===== src/rtl/posit16_pkg.sv =====
// posit16_pkg: shared widths, special encodings and decoded-word layout for posit<16,0> decoding
package posit16_pkg;
  localparam int N  = 16;
  localparam int ES = 0;
  localparam int KW = $clog2(N) + 1;
  localparam int MW = N - 2;
  localparam int LW = $clog2(N);
  localparam logic [N-1:0] ZERO_WORD = 16'h0000;
  localparam logic [N-1:0] NAR_WORD  = 16'h8000;
  typedef struct packed {
    logic                 sign;
    logic                 zero;
    logic                 nar;
    logic signed [KW-1:0] k;
    logic [MW-1:0]        mant;
  } posit_dec_t;
endpackage


===== src/rtl/posit_run_len.sv =====
// posit_run_len: combinational length of the leading run of the top bit of a posit body
module posit_run_len #(
  parameter int W  = 15,
  parameter int LW = $clog2(W + 1)
) (
  input  logic [W-1:0]  body,
  output logic [LW-1:0] len
);
  logic run;
  // walk from the MSB, counting bits until the first one that differs from body[W-1]
  always_comb begin
    len = '0;
    run = 1'b1;
    for (int i = W - 1; i >= 0; i--) begin
      run = run & (body[i] == body[W-1]);
      len = len + LW'(run);
    end
  end
endmodule


===== src/rtl/p160_decode_pipe.sv =====
// p160_decode_pipe: two-stage valid/ready posit<16,0> decoder; P160_DEC_SPECIAL_CNT_EN adds a saturating zero/NaR output counter
module p160_decode_pipe
  import posit16_pkg::*;
(
  input  logic                 clk,
  input  logic                 rst,
  input  logic                 in_valid,
  output logic                 in_ready,
  input  logic [N-1:0]         in_p160,
  output logic                 out_valid,
  input  logic                 out_ready,
  output logic                 out_sign,
  output logic                 out_zero,
  output logic                 out_nar,
  output logic signed [KW-1:0] out_k,
`ifdef P160_DEC_SPECIAL_CNT_EN
  output logic [15:0]          special_cnt,
`endif
  output logic [MW-1:0]        out_mant
);
  logic s1_valid, s1_sign, s1_zero, s1_nar, s1_acc, s2_acc, special;
  logic [N-2:0] s1_body;
  logic [LW-1:0] m;
  logic [LW:0] sh;
  logic [MW-2:0] frac;
  posit_dec_t dec;
  assign s2_acc = !out_valid || out_ready;
  assign s1_acc = !s1_valid || s2_acc;
  assign in_ready = s1_acc;
  posit_run_len #(.W(N - 1), .LW(LW)) u_run_len (
    .body (s1_body),
    .len  (m)
  );
  // regime/fraction extraction from the stage-1 magnitude body; specials force k and mant to zero
  always_comb begin
    special = s1_zero || s1_nar;
    sh = {1'b0, m} + 1'b1;
    frac = (MW-1)'((s1_body << sh) >> 2);
    dec.sign = s1_sign;
    dec.zero = s1_zero;
    dec.nar = s1_nar;
    dec.k = special ? '0 : s1_body[N-2] ? KW'(m) - KW'(1) : -KW'(m);
    dec.mant = special ? '0 : {1'b1, frac};
  end
  // stage 1: capture sign, special flags and the low N-1 bits of |p|
  always_ff @(posedge clk) begin
    if (rst) begin
      s1_valid <= 1'b0;
      s1_sign <= 1'b0;
      s1_zero <= 1'b0;
      s1_nar <= 1'b0;
      s1_body <= '0;
    end else begin
      if (s1_acc) s1_valid <= in_valid;
      if (in_valid && s1_acc) begin
        s1_sign <= in_p160[N-1];
        s1_zero <= in_p160 == ZERO_WORD;
        s1_nar <= in_p160 == NAR_WORD;
        s1_body <= in_p160[N-1] ? -in_p160[N-2:0] : in_p160[N-2:0];
      end
    end
  end
  // stage 2: output register, held while the consumer stalls
  always_ff @(posedge clk) begin
    if (rst) begin
      out_valid <= 1'b0;
      {out_sign, out_zero, out_nar, out_k, out_mant} <= '0;
    end else begin
      if (s2_acc) out_valid <= s1_valid;
      if (s1_valid && s2_acc) {out_sign, out_zero, out_nar, out_k, out_mant} <= dec;
    end
  end
`ifdef P160_DEC_SPECIAL_CNT_EN
  // count delivered zero/NaR results, saturating at all ones
  always_ff @(posedge clk) begin
    if (rst) special_cnt <= '0;
    else if (out_valid && out_ready && (out_zero || out_nar) && special_cnt != 16'hFFFF) special_cnt <= special_cnt + 16'd1;
  end
`endif
endmodule


===== config.mk =====
export PLATFORM = ihp-sg13g2
export DESIGN_NAME = p160_decode_pipe
export DESIGN_NICKNAME = d
export VERILOG_FILES = /design/src/rtl/posit16_pkg.sv /design/src/rtl/posit_run_len.sv /design/src/rtl/p160_decode_pipe.sv
export SDC_FILE = /design/constraint.sdc
export NUM_CORES = 1
export LEC_CHECK = 0
export ABC_AREA = 1
export ABC_CLOCK_PERIOD_IN_PS = 3200
export BUFFER_PORTS_ARGS = -buffer_cell sg13g2_buf_2
export CAP_MARGIN = 20
export CELL_PAD_IN_SITES_DETAIL_PLACEMENT = 1
export CELL_PAD_IN_SITES_GLOBAL_PLACEMENT = 1
export CORE_ASPECT_RATIO = 2
export CORE_MARGIN = 30
export CORE_UTILIZATION = 45
export DETAILED_ROUTE_END_ITERATION = 8
export GPL_ROUTABILITY_DRIVEN = 0
export PLACE_DENSITY = 0.92
export SLEW_MARGIN = 25
export SYNTH_ARGS = -nofsm -noshare
export SYNTH_HDL_FRONTEND = slang
export SYNTH_HIERARCHICAL = 1
export SYNTH_SLANG_ARGS = --single-unit

===== constraint.sdc =====
create_clock -name clk -period 3.2 [get_ports clk]
set_input_delay 0.32 -clock clk [delete_from_list [all_inputs] [get_ports clk]]
set_output_delay 0.32 -clock clk [all_outputs]
set_load 0.005 [all_outputs]

===== ihp-sg13g2_excerpts/config.mk =====
# From ihp-sg13g2/config.mk (excerpt)
# The design's config.mk overrides what is set with ?=.
export DONT_USE_CELLS += \
sg13g2_lgcp_1 \
sg13g2_sighold \
sg13g2_slgcp_1 \
sg13g2_dfrbp_2
export IO_PLACER_V ?= Metal2
export IO_PLACER_H ?= Metal3
export CORE_MARGIN ?= 17.5
export PLACE_DENSITY ?= 0.65
export MIN_ROUTING_LAYER    ?= Metal2
export MAX_ROUTING_LAYER    ?= Metal5

===== ihp-sg13g2_excerpts/tech.lef =====
# From ihp-sg13g2/lef/sg13g2_tech.lef (excerpt)
LAYER Metal2
  TYPE ROUTING ;
  DIRECTION VERTICAL ;
  PITCH 0.48 ;
  WIDTH 0.20 ;
END Metal2
LAYER Metal3
  TYPE ROUTING ;
  DIRECTION HORIZONTAL ;
  PITCH 0.42 ;
  WIDTH 0.20 ;
END Metal3
LAYER Metal4
  TYPE ROUTING ;
  DIRECTION VERTICAL ;
  PITCH 0.48 ;
  WIDTH 0.20 ;
END Metal4
LAYER Metal5
  TYPE ROUTING ;
  DIRECTION HORIZONTAL ;
  PITCH 0.42 ;
  WIDTH 0.20 ;
END Metal5
# From ihp-sg13g2/lef/sg13g2_stdcell.lef (excerpt)
SITE CoreSite
  CLASS CORE ;
  SIZE 0.48 BY 3.78 ;
END CoreSite

===== ihp-sg13g2_excerpts/setRC.tcl =====
# From ihp-sg13g2/setRC.tcl (excerpt)
# kohm/um and pF/um, for estimates until the routed wires are extracted.
set_layer_rc -layer Metal2 -resistance 2.53519E-03 -capacitance 1.69121E-04
set_layer_rc -layer Metal3 -resistance 1.54329E-03 -capacitance 1.82832E-04
set_layer_rc -layer Metal4 -resistance 6.31424E-04 -capacitance 1.66454E-04
set_layer_rc -layer Metal5 -resistance 6.84051E-04 -capacitance 8.57431E-05
set_wire_rc -signal -resistance 2.07259E-03 -capacitance 1.73072E-04
set_wire_rc -clock -resistance 2.48603E-03 -capacitance 1.44812E-04

===== ihp-sg13g2_excerpts/cells.lib =====
/* An excerpt, not the whole library; the values are those that the flow read. Cells: for some kinds
   of gate, the type with the most instances after synthesis of run 1. Some cells of the worst setup
   path after synthesis of run 1 are included. Delay tables are given for some arcs of that path,
   cut to the rows and columns near its slews and loads. Where several tables fit an arc's edges,
   the slowest sets its delay; tables that set no delay on this path are left out. Further tables
   are examples, with their first few index points only. Other cells, attributes and tables are
   omitted. */
/* ihp-sg13g2/lib/sg13g2_stdcell_typ_1p20V_25C.lib */
library (sg13g2_stdcell_typ_1p20V_25C) {
  delay_model : table_lookup;
  capacitive_load_unit (1,pf);
  leakage_power_unit : "1pW";
  time_unit : "1ns";
  voltage_unit : "1V";
  nom_temperature : 25;
  nom_voltage : 1.2;
  operating_conditions (sg13g2_stdcell_typ_1p20V_25C) {
    process : 1;
    temperature : 25;
    voltage : 1.2;
  }
  power_lut_template (POWER_7x7ds1) {
    variable_1 : input_transition_time;
    variable_2 : total_output_net_capacitance;
  }
  lu_table_template (TIMING_DELAY_7x7ds1) {
    variable_1 : input_net_transition;
    variable_2 : total_output_net_capacitance;
  }
  cell (sg13g2_a21oi_1) {
    area : 9.072;
    cell_leakage_power : 114.477;
    pin (Y) {
      direction : "output";
      function : "!((A1*A2)+B1)";
      internal_power () {
        related_pin : "B1";
        rise_power (POWER_7x7ds1) {
          index_1 ("0.0186, 0.0966, 0.174");
          index_2 ("0.001, 0.0234");
          values ( \
            "0.00220478, 0.00264468", \
            "0.00214634, 0.00240001", \
            "0.00229774, 0.00232475" \
          );
        }
      }
    }
    pin (A1) {
      direction : "input";
      capacitance : 0.00301392;
    }
    pin (A2) {
      direction : "input";
      capacitance : 0.00304949;
    }
    pin (B1) {
      direction : "input";
      capacitance : 0.00287829;
    }
  }
  cell (sg13g2_a221oi_1) {
    area : 14.5152;
    pin (Y) {
      direction : "output";
      function : "!((A1*A2)+(B1*B2)+C1)";
      timing () {
        related_pin : "C1";
        timing_sense : negative_unate;
        timing_type : combinational;
        when : "(!A1 * !A2 * B1 * !B2)";
        cell_rise (TIMING_DELAY_7x7ds1) {
          index_1 ("0.0186, 0.0966");
          index_2 ("0.001, 0.0234");
          values ( \
            "0.0608354, 0.227885", \
            "0.0892334, 0.26018" \
          );
        }
      }
    }
    pin (A1) {
      direction : "input";
      capacitance : 0.00296655;
    }
    pin (A2) {
      direction : "input";
      capacitance : 0.00300247;
    }
    pin (B1) {
      direction : "input";
      capacitance : 0.00292453;
    }
    pin (B2) {
      direction : "input";
      capacitance : 0.00302059;
    }
    pin (C1) {
      direction : "input";
      capacitance : 0.0028559;
    }
  }
  cell (sg13g2_buf_8) {
    area : 23.5872;
    pin (X) {
      direction : "output";
      function : "A";
      timing () {
        related_pin : "A";
        timing_sense : positive_unate;
        timing_type : combinational;
        cell_rise (TIMING_DELAY_7x7ds1) {
          index_1 ("0.0186, 0.0966, 0.174");
          index_2 ("0.001, 0.1872, 0.312");
          values ( \
            "0.0558704, 0.128711, 0.172578", \
            "0.0936785, 0.167695, 0.211413", \
            "0.118276, 0.194256, 0.23788" \
          );
        }
      }
    }
    pin (A) {
      direction : "input";
      capacitance : 0.00856578;
    }
  }
  cell (sg13g2_dfrbpq_1) {
    area : 48.9888;
    pin (Q) {
      direction : "output";
      function : "IQ";
      timing () {
        related_pin : "CLK";
        timing_sense : non_unate;
        timing_type : rising_edge;
        cell_rise (TIMING_DELAY_7x7ds1) {
          index_1 ("0.0186, 0.0966");
          index_2 ("0.001, 0.0234, 0.039");
          values ( \
            "0.156312, 0.221556, 0.264872", \
            "0.193883, 0.259702, 0.303134" \
          );
        }
      }
    }
    pin (CLK) {
      direction : "input";
      capacitance : 0.00276968;
    }
    pin (D) {
      direction : "input";
      capacitance : 0.00141962;
    }
    pin (RESET_B) {
      direction : "input";
      capacitance : 0.00508666;
    }
    ff (IQ,IQN) {
      clear : "RESET_B'";
      clocked_on : "CLK";
      next_state : "D";
    }
  }
  cell (sg13g2_inv_1) {
    area : 5.4432;
    cell_leakage_power : 63.0032;
    pin (Y) {
      direction : "output";
      function : "!(A)";
    }
    pin (A) {
      direction : "input";
      capacitance : 0.00286745;
    }
  }
  cell (sg13g2_nand2_1) {
    area : 7.2576;
    cell_leakage_power : 81.2456;
    pin (Y) {
      direction : "output";
      function : "!(A*B)";
      internal_power () {
        related_pin : "B";
        rise_power (POWER_7x7ds1) {
          index_1 ("0.0186, 0.0966");
          index_2 ("0.001, 0.0234, 0.039");
          values ( \
            "0.00191815, 0.00206323, 0.00203896", \
            "0.00176814, 0.00192937, 0.00193448" \
          );
        }
      }
    }
    pin (A) {
      direction : "input";
      capacitance : 0.00288593;
    }
    pin (B) {
      direction : "input";
      capacitance : 0.00297812;
    }
  }
  cell (sg13g2_nand3_1) {
    area : 9.072;
    pin (Y) {
      direction : "output";
      function : "!(A*B*C)";
      timing () {
        related_pin : "A";
        timing_sense : negative_unate;
        timing_type : combinational;
        cell_rise (TIMING_DELAY_7x7ds1) {
          index_1 ("0.0186, 0.0966, 0.174");
          index_2 ("0.001, 0.0234");
          values ( \
            "0.0256186, 0.0893872", \
            "0.0492942, 0.132368", \
            "0.0610425, 0.166523" \
          );
        }
      }
    }
    pin (A) {
      direction : "input";
      capacitance : 0.00287977;
    }
    pin (B) {
      direction : "input";
      capacitance : 0.00300949;
    }
    pin (C) {
      direction : "input";
      capacitance : 0.00297917;
    }
  }
  cell (sg13g2_nor2b_2) {
    area : 12.7008;
    pin (Y) {
      direction : "output";
      function : "!(A+!B_N)";
      timing () {
        related_pin : "A";
        timing_sense : negative_unate;
        timing_type : combinational;
        cell_fall (TIMING_DELAY_7x7ds1) {
          index_1 ("0.174, 0.3294");
          index_2 ("0.001, 0.0468");
          values ( \
            "0.0494213, 0.157155", \
            "0.06187, 0.209249" \
          );
        }
      }
    }
    pin (A) {
      direction : "input";
      capacitance : 0.00567165;
    }
    pin (B_N) {
      direction : "input";
      capacitance : 0.00268047;
    }
  }
  cell (sg13g2_o21ai_1) {
    area : 9.072;
    cell_leakage_power : 126.64;
    pin (Y) {
      direction : "output";
      function : "!((A1+A2)*B1)";
      timing () {
        related_pin : "A1";
        timing_sense : negative_unate;
        timing_type : combinational;
        cell_rise (TIMING_DELAY_7x7ds1) {
          index_1 ("0.0186, 0.0966");
          index_2 ("0.001, 0.0234");
          values ( \
            "0.0668415, 0.223627", \
            "0.0953483, 0.256032" \
          );
        }
      }
    }
    pin (A1) {
      direction : "input";
      capacitance : 0.00337155;
    }
    pin (A2) {
      direction : "input";
      capacitance : 0.0033406;
    }
    pin (B1) {
      direction : "input";
      capacitance : 0.00320963;
    }
  }
  cell (sg13g2_xor2_1) {
    area : 14.5152;
    pin (X) {
      direction : "output";
      function : "(A^B)";
      timing () {
        related_pin : "B";
        timing_sense : positive_unate;
        timing_type : combinational;
        when : "!A";
        cell_rise (TIMING_DELAY_7x7ds1) {
          index_1 ("0.0186, 0.0966");
          index_2 ("0.001, 0.0234");
          values ( \
            "0.0748588, 0.203347", \
            "0.106176, 0.236836" \
          );
        }
      }
    }
    pin (A) {
      direction : "input";
      capacitance : 0.00574527;
    }
    pin (B) {
      direction : "input";
      capacitance : 0.00513561;
    }
  }
}

**Yosys cells after proc, flatten, opt, wreduce, memory -nomap -nowiden**

Cells that the tools add are included.
Widths: inputs -> output; s select.

- Shift-type cells: 1
- Mux-type cells: 4
- Reduce and logical (&&, ||, !) cells: 8
- Add/sub/neg operators: 18
- Eq/ne operators: 15
- Bitwise gates (word level): 13

Operators with widths:

| kind | count |
|---|---|
| $add 4x1->4 | 13 |
| $eq 16x16->1 const B | 1 |
| $logic_not 16->1 | 1 |
| $mux 15 | 1 |
| $neg 15->15 | 1 |
| $shl 15x5->15 | 1 |
| $eq 1x1->1 | 14 |
| $mux 14 | 1 |
| $and 1x1->1 | 13 |
| $mux 5 | 2 |
| $add 4x1->5 const B | 1 |
| $neg 4->5 | 1 |
| $sub 4x1->5 const B | 1 |
| $logic_or 1x1->1 | 3 |
| $add 1x1->2 const A | 1 |
| $logic_and 1x1->1 | 2 |
| $logic_not 1->1 | 2 |

- Logic and storage cells: 70
- Bits in registers: 42
- Output and inout bits: 24
- Input bits: 20

**Longest topological paths before layout**

Gate-level depths: netlist of run 1.

- Word-level depth: 18
- Depth in mapped cells: 31
- Mapped depth without buffers: 30

**Cells and area by module**

The synthesis of run 1 kept the hierarchy.

Modules (own cells, without submodules):

| module | instances | area an instance (µm²) | cells each | sequential area each (µm²) |
|---|---|---|---|---|
| p160_decode_pipe | 1 | 4655.6 | 341 | 2057.5 |
| posit_run_len | 1 | 800.1 | 89 | 0.0 |

**Least setup slack after synthesis of run 1**

OpenSTA, ideal clock, no wires.

- Kind: reg-to-reg
- Start point: reg s1_body[14]
- End point: reg out_mant[12]
- Slack: 0.399 ns
- Stages on the path, launching flop included: 26
- Arrival: 2.678 ns
- Path buffers: 2
- Data required time: 3.076 ns
- Clock period less this slack: 2.801 ns
- Cells stage by stage: dfrbpq_1 > buf_8 > xnor2_1 > nand2_2 > nor3_2 > nand3_1 > a221oi_1 > nor2b_2 > nor2_2 > inv_1 > nand3_1 > nand3_1 > nand2_1 > nand2_1 > nand3_1 > nor2b_1 > xor2_1 > nor2_2 > nor2_2 > inv_1 > buf_2 > o21ai_1 > o21ai_1 > nor2_1 > nor2_1 > a21oi_1

- Longest elaborated chain between the ends: 18
- Elaborated cells on any way between the ends: 44

Ends and longest elaborated chain:

| what | line | source |
|---|---|---|
| start, declared | p160_decode_pipe.sv:22 | `logic [N-2:0] s1_body;` |
| start signal, assigned | p160_decode_pipe.sv:59 | `s1_body <= in_p160[N-1] ? -in_p160[N-2:0] : in_p160[N-2:0];` |
| $eq 1x1->1 | posit_run_len.sv:15 | `run = run & (body[i] == body[W-1]);` |
| $add 1x1->2 / $and 1x1->1 (equally long branches) | posit_run_len.sv:16, posit_run_len.sv:15 |  |
| $add 4x1->4 / $and 1x1->1 (equally long branches) (12 in a row) | posit_run_len.sv:16, posit_run_len.sv:15 |  |
| $add 4x1->4 * | posit_run_len.sv:16 | `len = len + LW'(run);` |
| net m[3] | p160_decode_pipe.sv:23 | `logic [LW-1:0] m;` |
| $add 4x1->5 * | p160_decode_pipe.sv:37 | `sh = {1'b0, m} + 1'b1;` |
| $shl 15x5->15 * | p160_decode_pipe.sv:38 | `frac = (MW-1)'((s1_body << sh) >> 2);` |
| $mux 14 * | p160_decode_pipe.sv:43 | `dec.mant = special ? '0 : {1'b1, frac};` |
| end signal, assigned | p160_decode_pipe.sv:67 | `{out_sign, out_zero, out_nar, out_k, out_mant} <= '0;` |
| end signal, assigned | p160_decode_pipe.sv:70 | `if (s1_valid && s2_acc) {out_sign, out_zero, out_nar, out_k, out_mant} <= dec;` |
| end, declared | p160_decode_pipe.sv:19 | `output logic [MW-1:0] out_mant` |

Mark *: on every way through the listed nets, which the timed path passes. The rest lies on a longest branch.
A chain may end at the register's enable or synchronous reset.

**Worst setup path in the final report of run 1**

- Start point: reg s1_body[14]
- End point: reg out_mant[11]

The elaborated chain is that of the path after synthesis.

**The excerpt's cells in the synthesized netlist of run 1**

Cells by type:

| cell type | count | area (µm²) |
|---|---|---|
| a21oi_1 | 68 | 616.9 |
| nand2_1 | 63 | 457.2 |
| inv_1 | 50 | 272.2 |
| o21ai_1 | 49 | 444.5 |
| dfrbpq_1 | 42 | 2057.5 |
| nand3_1 | 20 | 181.4 |
| xor2_1 | 6 | 87.1 |
| a221oi_1 | 2 | 29.0 |
| nor2b_2 | 2 | 25.4 |
| buf_8 | 1 | 23.6 |
| other types (21) | 127 | 1260.8 |
| total | 430 | 5455.7 |

**Cell delays on the worst setup path before layout of run 1**

OpenSTA, ideal clock, no wires.

- Kind: reg-to-reg
- Launch clock arrival: 0.0000 ns

Arc by arc:

| cell type | timing arc | transitions | input slew (ns) | fanout | load (pF) | arc delay (ns) | output arrival (ns) |
|---|---|---|---|---|---|---|---|
| dfrbpq_1 | CLK to Q | rise to rise | 0.0000 | 4 | 0.0231 | 0.2116 | 0.2116 |
| buf_8 | A to X | rise to rise | 0.1020 | 7 | 0.0242 | 0.1046 | 0.3162 |
| xnor2_1 | A to Y | rise to rise | 0.0293 | 5 | 0.0212 | 0.1781 | 0.4943 |
| nand2_2 | B to Y | rise to fall | 0.2042 | 3 | 0.0110 | 0.1042 | 0.5986 |
| nor3_2 | C to Y | fall to rise | 0.0656 | 6 | 0.0206 | 0.1508 | 0.7493 |
| nand3_1 | A to Y | rise to fall | 0.1673 | 2 | 0.0056 | 0.1181 | 0.8674 |
| a221oi_1 | C1 to Y | fall to rise | 0.0941 | 3 | 0.0123 | 0.1745 | 1.0419 |
| nor2b_2 | A to Y | rise to fall | 0.2215 | 3 | 0.0112 | 0.0798 | 1.1217 |
| nor2_2 | B to Y | fall to rise | 0.0587 | 2 | 0.0059 | 0.0579 | 1.1796 |
| inv_1 | A to Y | rise to fall | 0.0493 | 1 | 0.0028 | 0.0328 | 1.2125 |
| nand3_1 | A to Y | fall to rise | 0.0215 | 2 | 0.0058 | 0.0404 | 1.2528 |
| nand3_1 | A to Y | rise to fall | 0.0502 | 2 | 0.0057 | 0.0838 | 1.3366 |
| [2 not listed] | - | - | - | - | - | - | - |
| nand3_1 | A to Y | fall to rise | 0.0674 | 2 | 0.0054 | 0.0553 | 1.4929 |
| nor2b_1 | B_N to Y | rise to rise | 0.0580 | 1 | 0.0052 | 0.1136 | 1.6064 |
| xor2_1 | B to X | rise to rise | 0.0688 | 5 | 0.0183 | 0.1953 | 1.8017 |
| nor2_2 | B to Y | rise to fall | 0.1789 | 7 | 0.0240 | 0.1151 | 1.9168 |
| nor2_2 | A to Y | fall to rise | 0.0786 | 10 | 0.0325 | 0.1566 | 2.0734 |
| inv_1 | A to Y | rise to fall | 0.1515 | 5 | 0.0145 | 0.1044 | 2.1778 |
| buf_2 | A to X | fall to fall | 0.0751 | 10 | 0.0302 | 0.1271 | 2.3049 |
| o21ai_1 | A1 to Y | fall to rise | 0.0590 | 2 | 0.0071 | 0.1245 | 2.4294 |
| o21ai_1 | A2 to Y | rise to fall | 0.1100 | 2 | 0.0051 | 0.0845 | 2.5139 |
| nor2_1 | B to Y | fall to rise | 0.0710 | 1 | 0.0030 | 0.0634 | 2.5772 |
| nor2_1 | B to Y | rise to fall | 0.0537 | 1 | 0.0030 | 0.0371 | 2.6144 |
| a21oi_1 | A2 to Y | fall to rise | 0.0352 | 1 | 0.0014 | 0.0634 | 2.6778 |

- Arrival: 2.6778 ns
- Data required time: 3.0763 ns
- Slack: 0.3986 ns

==> results of run 1 <==
[placed cells by master, fill, tap and decap left out, drive strengths merged, types with 3 or more instances in the layout]
| master | synthesis | final |
|---|---|---|
| a21o | 3 | 3 |
| a21oi | 69 | 69 |
| a22oi | 6 | 6 |
| buf | 17 | 99 |
| dfrbpq | 42 | 42 |
| inv | 51 | 57 |
| mux2 | 4 | 4 |
| nand2 | 65 | 65 |
| nand2b | 13 | 13 |
| nand3 | 20 | 20 |
| nand4 | 4 | 4 |
| nor2 | 46 | 46 |
| nor2b | 8 | 8 |
| nor3 | 4 | 4 |
| o21ai | 49 | 49 |
| tiehi | 1 | 42 |
| xnor2 | 16 | 16 |
| xor2 | 6 | 6 |
[repair_timing]
item                       in CTS  in global routing
resized for setup               0                 19
setup endpoints to repair       1                 13
pin swaps                       1                 12
setup buffers                   0                 20
gates cloned                    0                  0
[report_power, final]
| group | switching (mW) | internal, mW |
|---|---|---|
| clock network | 0.140 | 0.212 |
| logic | 0.474 | 0.297 |
| registers | 0.0274 | 0.785 |
| total | 0.641 | 1.29 |
[Yosys cell counts (all sizes together)]
cell type and instances:
a21o 3, a21oi 69, a221oi 2, a22oi 6, and2 2, and3 1
buf 17, dfrbpq 42, inv 51, mux2 4, nand2 65, nand2b 13
nand3 20, nand4 4, nor2 46, nor2b 8, nor3 4, nor4 1
o21ai 49, tiehi 1, xnor2 16, xor2 6
[layout make-up]
class	instances	area share, %
multi-input cells	319	45.1
clock buffers	9	3.20
inverters	51	4.26
clock inverters	6	0.492
tie cells	42	4.59
repair buffers	90	11.4
flip-flops and latches	42	31.0
[kinds of logic (layout without fill, tap and decap cells)]
family,after synthesis,after routing,synth area share [%]
and+or+nand+nor,164,164,24.8
AOI/OAI and AO/OA,129,129,22.1
buffers and inverters,68,156,8.01
DFF,42,42,37.7
xor gates and xnor gates,22,22,5.85
muxes,4,4,1.33
other,1,42,0.133
[metrics by stage]
| stage | hold slack (ns) | instance area (sq um) | utilization [%] |
|---|---|---|---|
| floorplan | 0.273 | 5750 | - |
| CTS | 0.292 | 6430 | 53.7 |
| detailed placement | 0.283 | 6190 | 51.7 |
| finish | 0.291 | 6640 | 55.5 |
| global route | 0.304 | 6640 | 55.5 |
| global placement | 0.279 | 6190 | 51.7 |
[worst min-delay path, delay by kind of cell, from the launching register on]
kind            cells  cell delay, ns
compound gates      1            0.05
buf+inv             1            0.03
flops               1            0.18
[per-layer routing]
metal	track usage (%)	vias up	part of all wire, %
Metal1	-	1664	-
Metal2	16.2	1416	59
Metal3	8.08	55	38
Metal4	0	0	3.1
Metal5	0	-	0
[worst max-delay path by stage]
stage,end,depth (start not counted)
5_1_grt,out_mant[11],30
4_1_cts,out_mant[12],29
6_report,out_mant[11],32
2_1_floorplan,out_mant[12],25
3_3_place_gp,out_mant[10],25
3_5_place_dp,out_mant[12],28
==> summary.txt, run 1 <==
Floorplanning
  • Core ar.: 12000 sq um
  • Tapcell Cnt: 0
  • Die footprint: 29700 sq um
  • Starting Density: 45.6%
  • Die W: 138 um
  • Die height: 216 um
  • Row cnt: 41
  • IO Pins: 44

Yosys
  • Syn avg cell area: 12.7 sq um
  • Mapped Area: 5460 sq um
  • Cell variety after synth: 31
  • Cell type with the largest total area after synthesis: dfrbpq_1
  • Ranking of synthesized cells by area: dfrbpq_1 38%, a21oi_1 11%, nand2_1 8.4%
  • Number of warnings issued by yosys: 4
  • Synthesized flop and latch total: 42
  • Part of the Yosys area used for sequential elements: 37.7%
  • Synthesized instance count: 430
  • Area share of the largest cell type after synthesis: 37.7%

STA
  • Unrepaired setup endpoints after global routing: true
  • Final setup vio count: 0
  • Period utilization: 97.8%
  • Final TNS setup: 0 ns
  • Peak Freq: 320 MHz
  • Worst Tran Pin Value: 0.254 ns
  • Setup Skew: 0.00256 ns
  • Rel. slew slack: 89.9%
  • Final Max Tran Viols: 0
  • Max-fanout violation count: 0
  • Final min period: 3.13 ns
  • Fin worst setup slack: 0.0705 ns
  • Final Hold Viols: 0

Critical path
  • Critical path arrival: 3.18 ns
  • Slowest stage delay, CP: 0.20 ns
  • Most frequent CP cell: buf_1
  • Worst Path Buf+Inv: 12
  • Crit Reg-Reg Startpoint: s1_body[14]
  • CP startpoint: s1_body[14]
  • Crit Path Class: reg2reg
  • Delay-heaviest family, CP: simple AND/OR/NAND/NOR gates
  • Reg2reg end: out_mant[11]
  • Slowest cell on crit path: dfrbpq_1
  • CP Max Fanout: 6
  • Worst R2R Setup Slack: 0.07 ns
  • Worst Path Required: 3.25 ns
  • Reg2Reg Depth: 32
  • Setup crit end kind: flop
  • CP Launch Type: flop

Global route
  • Number of global-route vias before repair: 3150
  • Overflow after GRT: 0
  • Antenna violations before repair: 0
  • First-pass GRT wire length: 19.7 mm
  • Tot GR Track Use: 5.81%
  • Pin count of the biggest net entering global routing: 9

Layout
  • Multi-input combinational cell area: 3000 sq um
  • Post-layout nets: 575
  • Area delta synth->final: 21.7%
  • Final Non-Filler Cells: 559
  • Max reg flops: 15
  • Register area: 2060 sq um
  • Ratio of cells with drive above 1 in the final layout: 14.7%
  • N_diodes: 0
  • # fillers: 943
  • Top reg by flops: s1_body

Pwr
  • Pwr dens: 291 nW/um^2
  • Worst IR Drop VDD: 0.00449 V
  • Leakage power: 294 nW
  • Tot Pwr: 1.94 mW

Clock network
  • Bufs on Longest Clock Path: 2
  • Post-CTS Hold Fix Bufs: 0
  • Worst skew pair latency: 0.18 ns
  • CTS Buf Count: 9
  • CTS tree: done
  • Reg clk slew, reported paths: 0.03 ns
  • Clock root cell: buf_8
  • H-tree levels: 3
  • Number of clock sinks: 42

Routing
  • DR pass1 iterations: 4
  • Metal4 routed WL: 402 um
  • Iter 0 DRT Violations: 151
  • Routed wire length: 13.1 mm
  • Remaining antenna violation count: 0
  • DRT Metal2 WL: 7.67 mm
  • Via count: 3135
  • Vias per cell: 5.61
  • Metal3 WL: 4.98 mm
  • Per-cell routed wire length: 23.4 um
  • Drt drc: 0

Job
  • Max cap viols: 0

Place
  • Number of I/O port buffers: 43
  • Inst Count DP: 525
  • Pre-CTS setup slack: 0.0337 ns
  • Post-DP HPWL: 10.3 mm

Min path
  • Worst Hold End: out_zero
  • Hold Crit Start: out_zero
  • HP Class: reg2reg
  • Hold Path Stages: 2

Run status
  • Status: complete, no violations
Note: power is estimated with default switching activity, not from simulation.
==> run 2: changes to the inputs <==
--- a/config.mk
+++ b/config.mk
@@ -17,6 +17,7 @@
 export DETAILED_ROUTE_END_ITERATION = 8
 export GPL_ROUTABILITY_DRIVEN = 0
 export PLACE_DENSITY = 0.92
+export SETUP_SLACK_MARGIN = 0.2
 export SLEW_MARGIN = 25
 export SYNTH_ARGS = -nofsm -noshare
 export SYNTH_HDL_FRONTEND = slang
==> constraint.sdc (replaced) <==
create_clock -name clk -period 3.2 [get_ports clk]
set_input_delay 0.48 -clock clk [delete_from_list [all_inputs] [get_ports clk]]
set_output_delay 0.48 -clock clk [all_outputs]
set_load 0.005 [all_outputs]
==> run 2 against run 1 <==
Against the previous run:
- worst setup slack improved by 0.16 ns
- non-clock buffer count rose by 4
- total power grew 3.2%
- sequential cell count unchanged
- final cell count grew 0.72%
- fmax grew 5.5%
- clock skew fell by 0.0014 ns
- die area unchanged
- critical endpoint is now out_mant[4]
==> summary.txt, run 2 (synthesis results as in run 1) <==
Job
  • Max cap viols: 0 (unchanged)

Critical path
  • CP Max Fanout: 8 (+2)
  • Worst Path Buf+Inv: 7 (-5)
  • Setup crit end kind: flop
  • Crit Reg-Reg Startpoint: s1_body[14]
  • Delay-heaviest family, CP: simple AND/OR/NAND/NOR gates
  • Reg2reg end: out_mant[4]
  • Most frequent CP cell: nand2_2
  • Slowest stage delay, CP: 0.21 ns (about the same)
  • Worst Path Required: 3.25 ns (about the same)
  • CP endpoint: out_mant[4]
  • Critical path arrival: 3.01 ns (-0.17 ns)
  • CP Launch Type: flop
  • Slowest cell on crit path: dfrbpq_2
  • CP startpoint: s1_body[14]
  • Worst R2R Setup Slack: 0.23 ns (+0.16 ns)
  • Reg2Reg Depth: 28 (-13%)
  • Crit Path Class: reg2reg
  • Stages on the worst setup path: 28 (-13%)

Clock network
  • Worst skew pair latency: 0.17 ns (about the same)
  • Reg clk slew, reported paths: 0.03 ns (about the same)
  • Number of clock sinks: 42 (unchanged)
  • Bufs on Longest Clock Path: 2 (unchanged)
  • CTS tree: done
  • H-tree levels: 3 (unchanged)
  • Post-CTS Hold Fix Bufs: 0 (unchanged)
  • Clock root cell: buf_8
  • CTS Buf Count: 9 (unchanged)

Place
  • Post-DP HPWL: 10.3 mm (unchanged)
  • Inst Count DP: 525 (unchanged)
  • Number of I/O port buffers: 43 (unchanged)
  • Pre-CTS setup slack: 0.0337 ns (unchanged)

STA
  • Unrepaired setup endpoints after global routing: true
  • Peak Freq: 337 MHz (+5.5%)
  • Fin worst setup slack: 0.233 ns (+0.163 ns)
  • Final Hold Viols: 0 (unchanged)
  • Final min period: 2.97 ns (-0.163 ns)
  • Max-fanout violation count: 0 (unchanged)
  • Period utilization: 92.7% (-5.1 points)
  • Final TNS setup: 0 ns (unchanged)
  • Final setup vio count: 0 (unchanged)
  • Final Max Tran Viols: 0 (unchanged)
  • Rel. slew slack: 89.6% (-0.29 points)
  • Worst Tran Pin Value: 0.261 ns (+0.00723 ns)
  • Setup Skew: 0.00118 ns (-0.00138 ns)

Layout
  • N_diodes: 0 (unchanged)
  • Ratio of cells with drive above 1 in the final layout: 18.5% (+3.8 points)
  • Final Non-Filler Cells: 563 (+0.72%)
  • Area delta synth->final: 24.0%
  • Post-layout nets: 579 (+0.70%)
  • Top reg by flops: s1_body
  • Leading cell type in the layout, fill and taps excluded: a21oi_1
  • Max reg flops: 15 (unchanged)
  • Most frequent cells in the layout: 61 x a21oi_1, 54 x nand2_1, 53 x inv_1

Global route
  • Pin count of the biggest net entering global routing: 9 (unchanged)
  • Number of global-route vias before repair: 3158 (+0.25%)
  • Overflow after GRT: 0 (unchanged)
  • Antenna violations before repair: 0 (unchanged)
  • Tot GR Track Use: 5.87% (+0.060 points)
  • First-pass GRT wire length: 19.9 mm (+1.0%)

Pwr
  • Leakage power: 291 nW (-1.2%)
  • Worst IR Drop VDD: 0.00462 V (+2.9%)
  • Pwr dens: 295 nW/um^2 (+1.3%)

Floorplanning
  • IO Pins: 44 (unchanged)
  • Die footprint: 29700 sq um (unchanged)
  • Starting Density: 45.6% (unchanged)
  • Row cnt: 41 (unchanged)
  • Die height: 216 um (unchanged)
  • Tapcell Cnt: 0 (unchanged)
  • Core ar.: 12000 sq um (unchanged)
  • Die W: 138 um (unchanged)

Routing
  • Routed wire length: 13.7 mm (+4.7%)
  • Per-cell routed wire length: 24.3 um (+4.0%)
  • Vias per cell: 5.75 (+2.5%)
  • Via count: 3235 (+3.2%)
  • Remaining antenna violation count: 0 (unchanged)
  • Drt drc: 0 (unchanged)
  • Iter 0 DRT Violations: 154 (+2.0%)
  • DR pass1 iterations: 4 (unchanged)

Run status
  • Status: complete, no violations

Min path
  • HP Class: reg2reg
-- run 2: repair_timing --
| action | 4_1_cts | 5_1_grt |
|---|---|---|
| setup buffers | 3 | 20 |
| setup endpoints to repair | 12 | 13 |
| pin swaps | 4 | 24 |
| resized for setup | 4 | 40 |
-- run 2: tightest hold or removal path: stages, from the launching register on --
cell,delay (ns)
dfrbpq_1,0.18
inv_1,0.03
a21oi_1,0.05
-- run 2: how the worst min path moves through the flow --
stage                   from        to  slack, ns  cells after the start
finish              out_zero  out_zero       0.29                      2
global route        out_zero  out_zero       0.31                      2
CTS                 out_zero  out_zero       0.29                      2
detailed placement  out_zero  out_zero       0.28                      2
global placement    out_zero  out_zero       0.28                      2
floorplan            out_nar   out_nar       0.27                      2
-- run 2: per-stage QoR --
stage	hold slack, ns	total power, mW	cell area, sq um	utilization [%]
6_report	0.291	2.00	6770	56.5
5_1_grt	0.312	2.13	6770	56.5
4_1_cts	0.292	1.87	6460	54.0
3_5_place_dp	0.283	1.50	6190	51.7
3_3_place_gp	0.279	1.48	6190	51.7
2_1_floorplan	0.273	1.30	5750	-
-- run 2: report_power, final --
part / total [mW] / internal [mW] / switching [mW]
Clock: 0.350 / 0.212 / 0.138
Combinational: 0.834 / 0.333 / 0.501
Sequential: 0.814 / 0.786 / 0.0279
Total: 2.00 / 1.33 / 0.666
-- run 2: routing by layer --
layer,global-route usage [%],vias to the layer above,wire length (um)
Metal5,0,-,0
Metal3,8.10,90,5200
Metal1,-,1674,-
Metal2,16.5,1471,7720
Metal4,0,0,751
-- run 2: cell type report --
class                           count  area, sq um
Timing Repair Buffer               94          824
Multi-Input combinational cell    319         3050
Sequential cell                    42         2060
Fill cell                         923         5210
Inverter                           51          285
Clock buffer                        9          212
Tie cell                           42          305
Clock inverter                      6         32.7
==> run 3: changes to the inputs <==
--- a/config.mk
+++ b/config.mk
@@ -6,17 +6,17 @@
 export NUM_CORES = 1
 export LEC_CHECK = 0
 export ABC_AREA = 1
-export ABC_CLOCK_PERIOD_IN_PS = 3200
+export ABC_CLOCK_PERIOD_IN_PS = 3550
 export BUFFER_PORTS_ARGS = -buffer_cell sg13g2_buf_2
 export CAP_MARGIN = 20
 export CELL_PAD_IN_SITES_DETAIL_PLACEMENT = 1
 export CELL_PAD_IN_SITES_GLOBAL_PLACEMENT = 1
 export CORE_ASPECT_RATIO = 2
 export CORE_MARGIN = 30
-export CORE_UTILIZATION = 45
+export CORE_UTILIZATION = 48
 export DETAILED_ROUTE_END_ITERATION = 8
 export GPL_ROUTABILITY_DRIVEN = 0
-export PLACE_DENSITY = 0.92
+export PLACE_DENSITY_LB_ADDON = 0.05
 export SETUP_SLACK_MARGIN = 0.2
 export SLEW_MARGIN = 25
 export SYNTH_ARGS = -nofsm -noshare
==> constraint.sdc (replaced) <==
create_clock -name clk -period 3.55 [get_ports clk]
set_input_delay 0.5325 -clock clk [delete_from_list [all_inputs] [get_ports clk]]
set_output_delay 0.5325 -clock clk [all_outputs]
set_load 0.005 [all_outputs]
==> run 3 against run 2 <==
Against the previous run:
- total power fell by 13%
- via count fell by 1.7%
- fmax fell by 6.1%
- routed wire length fell by 0.64%
- clock power fell by 6.9%
- largest cell class unchanged
- worst hold slack improved by 0.0017 ns
- global-route usage rose by 0.74 points
- count of clock-buffer cells in the layout did not move
- worst setup slack improved by 0.16 ns
- sequential share of layout area rose by 1.1 points
- clock skew rose by 0.0042 ns
==> summary.txt, run 3 (synthesis results as in run 1) <==
Clock network
  • Post-CTS Hold Fix Bufs: 0 (unchanged)
  • H-tree levels: 3 (unchanged)
  • Reg clk slew, reported paths: 0.03 ns (about the same)
  • Worst skew pair latency: 0.18 ns (about the same)
  • Number of clock sinks: 42 (unchanged)
  • CTS tree: done
  • CTS Buf Count: 9 (unchanged)
  • Bufs on Longest Clock Path: 2 (unchanged)
  • Clock root cell: buf_8

STA
  • Final Max Tran Viols: 0 (unchanged)
  • Final min period: 3.16 ns (+0.192 ns)
  • Final TNS setup: 0 ns (unchanged)
  • Setup Skew: 0.00540 ns (+0.00422 ns)
  • Period utilization: 89.0% (-3.7 points)
  • Unrepaired setup endpoints after global routing: true
  • Fin worst setup slack: 0.391 ns (+0.158 ns)
  • Rel. slew slack: 85.6% (-4.0 points)
  • Worst Tran Pin Value: 0.361 ns (+0.0991 ns)
  • Peak Freq: 317 MHz (-6.1%)
  • Final Hold Viols: 0 (unchanged)
  • Max-fanout violation count: 0 (unchanged)
  • Final setup vio count: 0 (unchanged)

Floorplanning
  • Die W: 135 um (-1.8%)
  • Core ar.: 11000 sq um (-7.8%)
  • Die footprint: 28500 sq um (-4.0%)
  • IO Pins: 44 (unchanged)
  • Row cnt: 39 (-4.9%)
  • Tapcell Cnt: 0 (unchanged)
  • Die height: 211 um (-2.3%)
  • Starting Density: 49.4% (+3.9 points)

Pwr
  • NetSw: 570 uW (-14%)
  • Pwr dens: 266 nW/um^2 (-9.9%)
  • Register share of total power: 42.3% (+1.6 points)
  • Worst IR Drop VDD: 0.00284 V (-38%)
  • Int Pwr: 1.16 mW (-13%)
  • Logic gate share of total power: 38.9% (-2.8 points)
  • Net Sw Frac: 32.9% (-0.45 points)
  • Clock network power share: 18.8% (+1.3 points)
  • Leakage power: 252 nW (-13%)

Critical path
  • CP startpoint: s1_body[14]
  • Reg2reg end: out_mant[10]
  • CP Max Fanout: 8 (unchanged)
  • CP endpoint: out_mant[10]
  • Setup crit end kind: flop
  • Critical path arrival: 3.21 ns (+0.20 ns)
  • CP Launch Type: flop
  • Worst Path Required: 3.60 ns (+0.35 ns)
  • Crit Reg-Reg Startpoint: s1_body[14]
  • Crit Path Class: reg2reg
  • Reg2Reg Depth: 26 (-7.1%)
  • Worst R2R Setup Slack: 0.39 ns (+0.16 ns)

Layout
  • Ratio of cells with drive above 1 in the final layout: 15.4% (-3.1 points)
  • Area delta synth->final: 19.4%
  • N_diodes: 0 (unchanged)
  • Max reg flops: 15 (unchanged)
  • Most frequent cells in the layout: 68 x a21oi_1, 63 x nand2_1, 54 x inv_1, 54 x buf_2, 49 x o21ai_1
  • Leading cell type in the layout, fill and taps excluded: a21oi_1
  • Top reg by flops: s1_body
  • Post-layout nets: 561 (-3.1%)

Min path
  • HP Class: reg2reg

Global route
  • Pin count of the biggest net entering global routing: 9 (unchanged)
  • Number of global-route vias before repair: 3141 (-0.54%)
  • First-pass GRT wire length: 20.9 mm (+4.8%)
  • Overflow after GRT: 0 (unchanged)
  • Antenna violations before repair: 0 (unchanged)
  • Tot GR Track Use: 6.61% (+0.74 points)

Routing
  • Via count: 3180 (-1.7%)
  • Drt drc: 0 (unchanged)
  • Vias per cell: 5.83 (+1.5%)
  • Routed wire length: 13.6 mm (-0.64%)
  • Remaining antenna violation count: 0 (unchanged)
  • Iter 0 DRT Violations: 218 (+42%)
  • DR pass1 iterations: 4 (unchanged)
  • Per-cell routed wire length: 24.9 um (+2.6%)

Job
  • Max cap viols: 0 (unchanged)

Run status
  • Status: complete, no violations

Place
  • Pre-CTS setup slack: 0.139 ns (+0.105 ns)
  • Number of I/O port buffers: 43 (unchanged)
  • Post-DP HPWL: 11.3 mm (+10%)
## run 3: cell count changes in the layout (fill, tap and decap cells not counted), moves of 3 or more
cell / change
buf_1: -18
a21oi_1: +7
a21oi_2: -7
buf_2: +3
nand2_1: +9
nand2_2: -9
buf_8: -3
## run 3: metrics by stage
stage               power [mW]  hold WS (ns)  utilization, %  std cells  instance area (sq um)
global placement          1.34         0.278            55.7        519                   6150
floorplan                 1.17         0.273               -        471                   5750
CTS                       1.69         0.297            58.2        538                   6420
detailed placement        1.36         0.284            55.7        519                   6150
global route              1.84         0.307            59.0        545                   6510
finish                    1.73         0.293            59.0        545                   6510
## run 3: layout make-up
class                   count  area (sq um)
fillers                   836          4530
multi-input cells         319          2970
flip-flops and latches     42          2060
repair buffers             76           650
tie cells                  42           305
inverters                  51           283
clock buffers               9           212
clock inverters             6          32.7
## run 3: power groups by stage
stage / combinational, mW / sequential, mW / clock (mW)
2_1_floorplan: 0.439 / 0.732 / 0
3_3_place_gp: 0.600 / 0.737 / 0
3_5_place_dp: 0.617 / 0.739 / 0
4_1_cts: 0.626 / 0.733 / 0.335
5_1_grt: 0.749 / 0.737 / 0.353
6_report: 0.673 / 0.732 / 0.326
## run 3: what timing repair did
action	CTS	global route
pin swaps	1	5
setup buffers	4	7
setup endpoints to repair	6	13
resized for setup	0	14
## run 3: worst max-delay path, stage by stage (launching register included)
cell and delay [ns]:
dfrbpq_1 0.23, buf_2 0.15, inv_1 0.10, nand2_1 0.09, nor2_1 0.07, nor2_1 0.07, nor3_2 0.15, nand3_1 0.16
a221oi_1 0.20, buf_1 0.13, o21ai_1 0.07, nand3_1 0.07, nand3_1 0.12, nand2_1 0.06, nand2_1 0.07, nand3_1 0.07
nor2b_1 0.12, xor2_1 0.14, buf_2 0.11, nor2_2 0.07, nor2_2 0.12, inv_2 0.09, o21ai_1 0.18, o21ai_1 0.11
buf_2 0.10, a22oi_1 0.10, a21oi_1 0.08
## run 3: layer usage
layer   wire [um]  global-route usage [%]  part of all wire [%]  vias up
Metal3       4640                    8.07                    34      106
Metal5          0                       0                     0        -
Metal1          -                       -                     -     1638
Metal2       7880                    19.0                    58     1436
Metal4       1060                   0.459                   7.8        0
## run 3: worst min path at each step
stage / slack (ns) / depth (start not counted) / startpoint / to
2_1_floorplan: 0.27 / 2 / out_nar / out_nar
3_3_place_gp: 0.28 / 2 / out_nar / out_nar
3_5_place_dp: 0.28 / 2 / out_zero / out_zero
4_1_cts: 0.30 / 2 / out_zero / out_zero
5_1_grt: 0.31 / 2 / out_zero / out_zero
6_report: 0.29 / 2 / out_nar / out_nar
